File: config.mk
export PLATFORM = asap7
export DESIGN_NAME = response_tx_sm
export DESIGN_NICKNAME = d
export VERILOG_FILES = /design/src/rtl/response_tx_sm.sv
export SDC_FILE = /design/constraint.sdc
export NUM_CORES = 1
export LEC_CHECK = 0
export ABC_AREA = 0
export CAP_MARGIN = 5
export CELL_PAD_IN_SITES_DETAIL_PLACEMENT = 1
export CELL_PAD_IN_SITES_GLOBAL_PLACEMENT = 2
export CORE_ASPECT_RATIO = 1.4
export CORE_MARGIN = 2
export CORE_UTILIZATION = 40
export CORNER = WC
export CTS_BUF_LIST = BUFx8_ASAP7_75t_R
export CTS_CLUSTER_SIZE = 10
export DETAILED_ROUTE_END_ITERATION = 7
export DONT_BUFFER_PORTS = 1
export GPL_TIMING_DRIVEN = 0
export HOLD_SLACK_MARGIN = 6.0
export PLACE_DENSITY = 0.81
export SLEW_MARGIN = 5
export SYNTH_ARGS = -nofsm -noshare
export SYNTH_HDL_FRONTEND = slang
export SYNTH_SLANG_ARGS = --single-unit
File: constraint.sdc
# times in ps, capacitances in fF
create_clock -name clk -period 600 [get_ports clk]
set_input_delay 150 -clock clk [delete_from_list [all_inputs] [get_ports clk]]
set_output_delay 150 -clock clk [all_outputs]
set_load 10 [all_outputs]
File: src/rtl/response_tx_sm.sv
// response_tx_sm: response-packet transmitter.
// Sends RSN, RC, RDC and then RDC data words onto a 32-bit AXI-stream.
// The data words are pulled from the command machine via rd_valid/rd_ready.
// Optional feature macro: RSP_CHECKSUM_EN. When it is defined, an XOR checksum word is
// appended after the data words and carries tx_tlast.
module response_tx_sm #(
  parameter int unsigned MAX_RDC = 255,
  parameter int unsigned CNT_W   = 8
) (
  input  logic             clk,
  input  logic             reset,
  input  logic             send_rsp,
  input  logic [31:0]      rsp_ser_num,
  input  logic [31:0]      rsp_code,
  input  logic [CNT_W-1:0] rsp_data_count,
  input  logic [31:0]      rd_data,
  input  logic             rd_valid,
  output logic             rd_ready,
  output logic [31:0]      tx_tdata,
  output logic             tx_tvalid,
  output logic [0:3]       tx_tkeep,
  output logic             tx_tlast,
  input  logic             tx_tready,
  output logic             rsp_busy,
  output logic             rsp_done,
  output logic             rdc_clamped
);

  localparam int unsigned DATA_W = 32;
  localparam logic [CNT_W-1:0] MAX_RDC_C = CNT_W'(MAX_RDC);

`ifdef RSP_CHECKSUM_EN
  localparam int unsigned ST_W = 7;
`else
  localparam int unsigned ST_W = 6;
`endif

  // One-hot state encoding
  typedef enum logic [ST_W-1:0] {
    IDLE      = ST_W'(1 << 0),
    SEND_RSN  = ST_W'(1 << 1),
    SEND_RC   = ST_W'(1 << 2),
    SEND_RDC  = ST_W'(1 << 3),
    SEND_DATA = ST_W'(1 << 4),
`ifdef RSP_CHECKSUM_EN
    SEND_CSUM = ST_W'(1 << 5),
    DONE      = ST_W'(1 << 6)
`else
    DONE      = ST_W'(1 << 5)
`endif
  } state_e;

  state_e              state_q, state_d;
  logic [DATA_W-1:0]   rsn_q, rsn_d;
  logic [DATA_W-1:0]   rc_q, rc_d;
  logic [CNT_W-1:0]    rdc_q, rdc_d;
  logic [CNT_W-1:0]    cnt_q, cnt_d;
  logic                clamped_q, clamped_d;
  logic                last_c;
`ifdef RSP_CHECKSUM_EN
  logic [DATA_W-1:0]   csum_q, csum_d;
`endif

  // State register and latched request fields
  always_ff @(posedge clk) begin
    if (reset) begin
      state_q   <= IDLE;
      rsn_q     <= '0;
      rc_q      <= '0;
      rdc_q     <= '0;
      cnt_q     <= '0;
      clamped_q <= 1'b0;
`ifdef RSP_CHECKSUM_EN
      csum_q    <= '0;
`endif
    end else begin
      state_q   <= state_d;
      rsn_q     <= rsn_d;
      rc_q      <= rc_d;
      rdc_q     <= rdc_d;
      cnt_q     <= cnt_d;
      clamped_q <= clamped_d;
`ifdef RSP_CHECKSUM_EN
      csum_q    <= csum_d;
`endif
    end
  end

  // Next-state and stream outputs
  always_comb begin
    state_d   = state_q;
    rsn_d     = rsn_q;
    rc_d      = rc_q;
    rdc_d     = rdc_q;
    cnt_d     = cnt_q;
    clamped_d = clamped_q;
`ifdef RSP_CHECKSUM_EN
    csum_d    = csum_q;
`endif
    rd_ready  = 1'b0;
    tx_tdata  = '0;
    tx_tvalid = 1'b0;
    last_c    = 1'b0;
    rsp_done  = 1'b0;

    unique case (state_q)
      IDLE: begin
        if (send_rsp) begin
          rsn_d = rsp_ser_num;
          rc_d  = rsp_code;
          cnt_d = '0;
          if (rsp_data_count > MAX_RDC_C) begin
            rdc_d     = MAX_RDC_C;
            clamped_d = 1'b1;
          end else begin
            rdc_d = rsp_data_count;
          end
`ifdef RSP_CHECKSUM_EN
          csum_d = '0;
`endif
          state_d = SEND_RSN;
        end
      end
      SEND_RSN: begin
        tx_tvalid = 1'b1;
        tx_tdata  = rsn_q;
        if (tx_tready) state_d = SEND_RC;
      end
      SEND_RC: begin
        tx_tvalid = 1'b1;
        tx_tdata  = rc_q;
        if (tx_tready) state_d = SEND_RDC;
      end
      SEND_RDC: begin
        tx_tvalid = 1'b1;
        tx_tdata  = DATA_W'(rdc_q);
`ifndef RSP_CHECKSUM_EN
        last_c    = (rdc_q == '0);
`endif
        if (tx_tready) begin
          if (rdc_q == '0) begin
`ifdef RSP_CHECKSUM_EN
            state_d = SEND_CSUM;
`else
            state_d = DONE;
`endif
          end else begin
            cnt_d   = rdc_q;
            state_d = SEND_DATA;
          end
        end
      end
      SEND_DATA: begin
        tx_tvalid = rd_valid;
        tx_tdata  = rd_data;
        rd_ready  = tx_tready;
`ifndef RSP_CHECKSUM_EN
        last_c    = (cnt_q == CNT_W'(1));
`endif
        // Counter never decrements below zero
        if (rd_valid && tx_tready && (cnt_q != '0)) begin
          cnt_d = cnt_q - CNT_W'(1);
          if (cnt_q == CNT_W'(1)) begin
`ifdef RSP_CHECKSUM_EN
            state_d = SEND_CSUM;
`else
            state_d = DONE;
`endif
          end
        end
      end
`ifdef RSP_CHECKSUM_EN
      SEND_CSUM: begin
        tx_tvalid = 1'b1;
        tx_tdata  = csum_q;
        last_c    = 1'b1;
        if (tx_tready) state_d = DONE;
      end
`endif
      DONE: begin
        rsp_done = 1'b1;
        state_d  = IDLE;
      end
      default: begin
        state_d = IDLE;
      end
    endcase

`ifdef RSP_CHECKSUM_EN
    // Fold every transferred word (except the checksum itself) into the running XOR
    if (tx_tvalid && tx_tready && (state_q != SEND_CSUM)) begin
      csum_d = csum_q ^ tx_tdata;
    end
`endif
  end

  // Status and sideband outputs derived from state
  always_comb begin
    tx_tlast    = last_c & tx_tvalid;
    tx_tkeep    = {4{tx_tvalid}};
    rsp_busy    = (state_q != IDLE);
    rdc_clamped = clamped_q;
  end

endmodule

# Word level (Yosys, flattened, before mapping)
# Index checks and enable logic that the tools add are counted.
# word_totals
ff_bits	86
inputBits	109
# op_classes
add_sub_neg	1
eq_ne	15
muxes	18
bitwise	1
n_reduce_logical	9
# op_table
op	n
$pmux 32 s4	1
$mux 6	7
$mux 8	4
$pmux 6 s5	1
$pmux 8 s3	1
$ne 2x2->1 const B	7
$eq 8x1->1 const B	1
$logic_not 8->1	1
$reduce_bool 8->1	1
$sub 8x1->8 const B	1
$eq 6x1->1 const B	1
$eq 6x2->1 const B	1
$eq 6x3->1 const B	1
$eq 6x4->1 const B	1
$eq 6x5->1 const B	1
$eq 6x6->1 const B	1
$ne 6x1->1 const B	1
$reduce_and 6->1	1
$reduce_and 5->1	1
$pmux 1 s2	2
$reduce_bool 3->1	1
$reduce_or 3->1	1
$logic_and 1x1->1	2
$mux 1	2
2 further kinds	2

# Logic depth before layout (Yosys ltp)
# Gate-level depths: netlist of run 1.
# logic_depth
depth_word	4
ltp_mapped	10
mapped_depth_nobuf	6

# Least setup slack after synthesis of run 1
# No wires, ideal clock.
# synth_timing
path_type	reg-to-output
startpoint	reg state_q[1]
endpoint	out tx_tlast
arrival_time_ps	470.8
required_ps	450.0
slack_ps	-20.8
path_stages_with_launch	6
path_cell_list	DFFHQNx1 XNOR2x2 OR5x1 NAND2x1 AO21x1 OA21x2
# synth_between
elab_chain_len	4
word_cells_on_any_way	8
classes_between	eq/ne (4); mux (2); bitwise (1); reduce/logical (1)
# synth_lines
element	line	source
from (decl)	53	state_e state_q, state_d;
from (signal assigned)	77	state_q <= state_d;
$eq 6x4->1, or another cell as far along	106	unique case (state_q)
$reduce_or 3->1 (no source line)	-	
$pmux 1 s2 *	106	
via tx_tvalid	20	output logic tx_tvalid,
$and 1x1->1 *	199	tx_tlast = last_c & tx_tvalid;
to (decl)	22	output logic tx_tlast,
# The timed path passes the listed nets; every way through them passes the cells marked *.

# Worst setup path after layout of run 1
# Ends and elaborated chain as after synthesis.

==> flow_summary.toml, run 1 <==
[floorplan]
core-area_um2 = 170
start_util_pct = 40.8
die_width_um = 15.1
die_h_um = 19.6
dieArea_um2 = 297
io_pins = 151
rows = 57

[logic_synthesis]
synth_top_area_share_pct = 36.1
yosys.area.top_type = "DFFHQNx1"
synth_cell_type_count = 34
ys_ff_latch = 86
ys_seq_area_share_pct = 36.1
syn_nets = 672
postSynthAreaPerCell_um2 = 0.123
async_flop_share_pct = 0
ys_top_cells_by_area = "DFFHQNx1 (36%), OA211x2 (13%), BUFx2 (13%), AO21x1 (7.6%), AO222x2 (6.0%)"
synth_warnings = 1
netlist_instances = 563
yosys_most_used_dff = "DFFHQNx1"
netlist_area_um2 = 69.5

[pwr]
pwr-share-seq_pct = 34.6
vdd_ir_drop_max_mv = 2.79
p_sw_share_pct = 35.9
power_uw = 676
power.internal_uw = 432
p_sw_uw = 243
p_clk_share_pct = 14.5
cellPowerDensity_mw_per_mm2 = 8530
power.leakage_nw = 1100
pwr-share-comb_pct = 50.8

[final_layout]
antenna_cells = 0
final_core_util_pct = 46.5
finalInstanceArea_um2 = 79.3
layout_common_cells = "BUFx2 (121), DFFHQNx1 (86), OA211x2 (78)"
nets = 704
area_delta_synth_final_pct = 14.1
final_common_cell = "BUFx2"
layout-drive-gt1-share_pct = 52.0

[hold_path]
hold_class = "primary input to flip-flop"

[global_route]
grt_pass1_vias = 5114
grt.overflow.total = 0
grt_max_degree = 15
grt_pass1_wl_um = 3100
track_usage_pct = 8.61

[setup_path]
worstSetupStartpointType = "flip-flop"
cp_slowest_cell = "DFFHQNx1"
crit_fanout = 6
cp.buffers_inverters = 0
cp_top_family = "compound AO/OA/AOI/OAI gates"
end_kind = "output port"
path_class = "flip-flop to output port"
path_cells = "XNOR2x2 -> OR5x1 -> NAND2x1 -> AO21x2 -> OA21x2"
slowest_delay_ps = 103
worst_ep_required_time_ps = 450
cp_data_arrival_time_ps = 502

[drt]
drtPass1Iterations = 3
routed_wl_um = 2190
ant_nets = 0
viasPerCell = 7.46
m3_length_um = 1040
route.m4.wl_um = 201
drc = 0
wl_per_cell_um = 3.07
first_iter_violations = 121
drt-m2-wl_um = 733
vias = 5328

[sta]
fmax_ghz = 1.53
maxSlewHeadroom_pct = 56.8
rsz0062_at_grt = "yes"
holdWs_ps = 84.0
layout_min_cycle_time_ps = 652
setup_violations = 28
hold_viol = 0
finalCritPeriodShare_pct = 109
skew_ps = 5.30
tightestPinTransition_ps = 138
setup_slack_ps = -52.5
slew_violations = 0

[clock_tree]
root_buffer = "BUFx8"
cts.clk_slew.worst_paths_ps = 28
cts_sinks = 86
tritoncts = "built"
numCtsBuffers = 9
clkLatencyLatePin_ps = 79
cts_max_level = 3
cts_buffer_depth = 2
cts_hold_buf = 0

[job]
drv_cap = 0

[place]
port_buffers = 0
gp_congestion = 0.570
dpl_cell_area_um2 = 72.8
hpwl_um = 1690

[status]
violations = "negative setup slack"
outcome = "finished, violations left"
==> state kept, by name (all words and copies together) (netlist names) <==
signal / cells
rdc_q: 8
rc_q: 32
cnt_q: 8
rsn_q: 32
state_q: 6
==> cells by family (layout without fill, tap and decap cells) <==
family                 count (synthesis)  in the layout  synth area share [%]
AND/OR/NAND/NOR                       60             60                  8.31
buffers and inverters                205            242                  18.9
other                                  1              1                0.0629
flip-flops                            86             86                  36.1
XOR/XNOR                               7              7                  1.62
AO/OA/AOI/OAI                        204            204                  35.0
==> stage by stage <==
step	cells	setup TNS (ps)	setup WS [ps]
after detailed placement	677	-505	-40.6
after floorplan	563	0	28.1
after global routing	714	-1506	-69.9
after global placement	677	-463	-39.5
final	714	-949	-52.5
after CTS	710	-425	-54.6
==> cell usage after synthesis (5+ instances only) <==
cell type	instances
NAND2x1	18
AO221x1	8
OAI22x1	11
AND3x1	9
AO222x2	24
BUFx6f	5
OR4x1	5
DFFHQNx1	86
XOR2x2	5
AND4x1	7
AO21x1	60
OR3x1	5
OA21x2	6
BUFx2	122
INVx1	76
OA211x2	78
==> worst register-to-register path, stage delays in order, from the launching register on <==
cell      delay [ps]
DFFHQNx1         103
AND4x2            69
BUFx2             36
AND3x1            43
BUFx6f            34
INVx5             23
AO22x2            47
BUFx6f            32
NOR2x1            57
OA211x2           61
BUFx2             27
==> worst paths after layout <==
path                                  from          to  slack, ps  depth (start not counted)
worst min register to register    cnt_q[7]    cnt_q[7]        111                          2
worst max-delay path            state_q[1]    tx_tlast        -52                          5
worst max register to register  state_q[1]    cnt_q[0]         48                         10
worst min-delay path             tx_tready  state_q[3]         84                          2
==> power by group through the flow <==
stage                     Sequential [mW]  Combinational [mW]  Clock, mW
after CTS                           0.235               0.341     0.0983
final                               0.234               0.344     0.0981
after floorplan                     0.237               0.293          0
after detailed placement            0.241               0.330          0
after global routing                0.236               0.360      0.103
after global placement              0.240               0.325          0
==> metal layers <==
metal / share of wire [%] / track usage (%)
M3: 47 / 17.1
M7: 0 / 0
M5: 10 / 5.53
M6: 0 / 0
M2: 33 / 16.1
M4: 9.2 / 3.55
==> repair_timing <==
action / 4_1_cts / 5_1_grt
setup buffers: 16 / 3
cloned: 2 / 1
gates resized for setup: 60 / 15
setup endpoints to repair: 39 / 37
pin swaps: 29 / 20
==> cell type report <==
class | count | area (um2)
plain buffers | 127 | 11.0
clock buffers | 10 | 1.75
clock inverters | 6 | 0.452
fillers | 1123 | 91.1
inverters | 77 | 3.47
multi-input cells | 271 | 31.8
flip-flops and latches | 86 | 25.1
well taps | 114 | 3.32
tie cells | 1 | 0.0437
repair buffers | 22 | 2.32
Power figures use the tool's default switching activity.
==> run 2: changes to the inputs <==
CELL_PAD_IN_SITES_DETAIL_PLACEMENT = default   (was 1)
CELL_PAD_IN_SITES_GLOBAL_PLACEMENT = default   (was 2)
PLACE_DENSITY = 0.55   (was 0.81)
==> flow_summary.toml, run 2 (synthesized netlist as in run 1, its figures left out) <==
[pwr]
cellPowerDensity_mw_per_mm2 = 8440
p_sw_uw = 239
vdd_ir_drop_max_mv = 3.08
p_clk_share_pct = 13.9
pwr-share-seq_pct = 34.9
power.internal_uw = 432
power.leakage_nw = 1120
power_uw = 672
p_sw_share_pct = 35.5
pwr-share-comb_pct = 51.2

[sta]
setup_slack_ps = -41.2
finalCritPeriodShare_pct = 107
layout_min_cycle_time_ps = 641
setup_violations = 37
maxSlewHeadroom_pct = 56.8
rsz0062_at_grt = "yes"
skew_ps = 5.76
tightestPinTransition_ps = 138
slew_violations = 0
hold_viol = 0
fmax_ghz = 1.56

[status]
outcome = "finished, violations left"
violations = "negative setup slack"

[floorplan]
die_h_um = 19.6
io_pins = 151
core-area_um2 = 170
start_util_pct = 40.8
rows = 57
die_width_um = 15.1
dieArea_um2 = 297

[setup_path]
slowest_delay_ps = 101
r2r_slack_ps = 90
path_cells = "XNOR2x2 -> OR5x1 -> NAND2x1 -> AO21x2 -> OA21x2"
startpoint = "state_q[1]"
crit_end = "tx_tlast"
crit_fanout = 6
worst_ep_required_time_ps = 450
end_kind = "output port"
cp_data_arrival_time_ps = 491
r2r-end = "cnt_q[0]"
worst-r2r-cell-count = 9
path_class = "flip-flop to output port"
reg2reg_from = "state_q[3]"
worstSetupStartpointType = "flip-flop"
cp_slowest_cell = "DFFHQNx1"

[global_route]
grt_max_degree = 15
grt_pass1_wl_um = 2880
grt_pass1_vias = 4838
track_usage_pct = 7.94
grt.overflow.total = 0

[final_layout]
antenna_cells = 0
final_common_cell = "BUFx2"
stdcell_count = 720
layout_common_cells = "BUFx2 (125), DFFHQNx1 (86), OA211x2 (78)"
area_delta_synth_final_pct = 14.6
multi_input_area_um2 = 31.8
top_regs = "rc_q: 32 flops, rsn_q: 32 flops"
nets = 711
seqCellArea_um2 = 25.1
layout-drive-gt1-share_pct = 52.5
num-fill-cells = 899

[clock_tree]
root_buffer = "BUFx8"
cts_hold_buf = 0
clkLatencyLatePin_ps = 79
cts_buffer_depth = 2
cts_sinks = 86
numCtsBuffers = 9
cts_max_level = 3
cts.clk_slew.worst_paths_ps = 28
tritoncts = "built"

[hold_path]
min-delay-start = "tx_tready"
hold_class = "primary input to flip-flop"

[place]
port_buffers = 0
dp.cells = 677
gp_congestion = 0.576
hpwl_um = 1580

[drt]
first_iter_violations = 150
wl_per_cell_um = 2.83
vias = 5305
ant_nets = 0
drtPass1Iterations = 4
viasPerCell = 7.37
drc = 0
routed_wl_um = 2040

[job]
drv_cap = 0
run 2: changes by cell type in the layout (fill, tap and decap cells not counted):
cell | before | now
BUFx3 | 4 | 7
INVx5 | 2 | 1
BUFx8 | 10 | 9
INVx6 | 0 | 1
BUFx6f | 17 | 16
BUFx2 | 121 | 125
BUFx4f | 1 | 2
run 2: layer usage:
metal / wire length [um] / track usage [%] / vias to the layer above
M7: 6 / 0.246 / -
M6: 4 / 0.124 / 4
M5: 214 / 5.26 / 8
M4: 231 / 3.77 / 125
M3: 898 / 14.9 / 385
M2: 680 / 15.1 / 2776
M1: - / - / 2007
run 2: layout make-up:
class                           instances  area share [%]
Buffer                                127            13.4
Clock buffer                            9            1.98
Clock inverter                          6           0.604
Sequential cell                        86            31.5
Tap cell                              114            4.17
Tie cell                                1          0.0549
Multi-Input combinational cell        271            40.0
Inverter                               77            4.34
Timing Repair Buffer                   29            4.04
run 2: worst max-delay path, delay by kind of cell (launching register included):
family,cells,cell delay [ps]
flip-flops,1,101
AND/OR/NAND/NOR,2,92
XOR/XNOR,1,65
AO/OA/AOI/OAI,2,152
run 2: worst min path at each step:
stage / endpoint / slack (ps) / depth (start not counted)
floorplan: cnt_q[7] / 106 / 2
global placement: cnt_q[7] / 110 / 2
detailed placement: cnt_q[7] / 111 / 2
CTS: state_q[3] / 83 / 2
global route: state_q[3] / 81 / 2
finish: state_q[3] / 83 / 2
run 2: power by group through the flow:
| stage | registers [mW] | logic, mW | clock network (mW) |
|---|---|---|---|
| 6_report | 0.235 | 0.344 | 0.0932 |
| 3_3_place_gp | 0.241 | 0.322 | 0 |
| 3_5_place_dp | 0.241 | 0.325 | 0 |
| 5_1_grt | 0.237 | 0.359 | 0.0984 |
| 2_1_floorplan | 0.237 | 0.293 | 0 |
| 4_1_cts | 0.235 | 0.341 | 0.0942 |
run 2: what timing repair did:
action / in CTS / in global routing
gates resized for setup: 46 / 26
setup buffers: 17 / 8
endpoints found under the setup margin: 39 / 38
pin swaps: 35 / 24
cloned: 2 / 2
run 2: per-stage QoR:
stage | hold WS [ps] | utilization [%] | worst slack (ps) | TNS [ps] | cell area, um2
2_1_floorplan | 106 | - | 28.1 | 0 | 69.5
3_3_place_gp | 110 | 42.7 | -27.2 | -266 | 72.8
3_5_place_dp | 111 | 42.7 | -28.3 | -286 | 72.8
4_1_cts | 83.2 | 45.7 | -55.8 | -927 | 77.8
5_1_grt | 80.7 | 46.8 | -59.2 | -1479 | 79.7
6_report | 83.4 | 46.8 | -41.2 | -1028 | 79.7
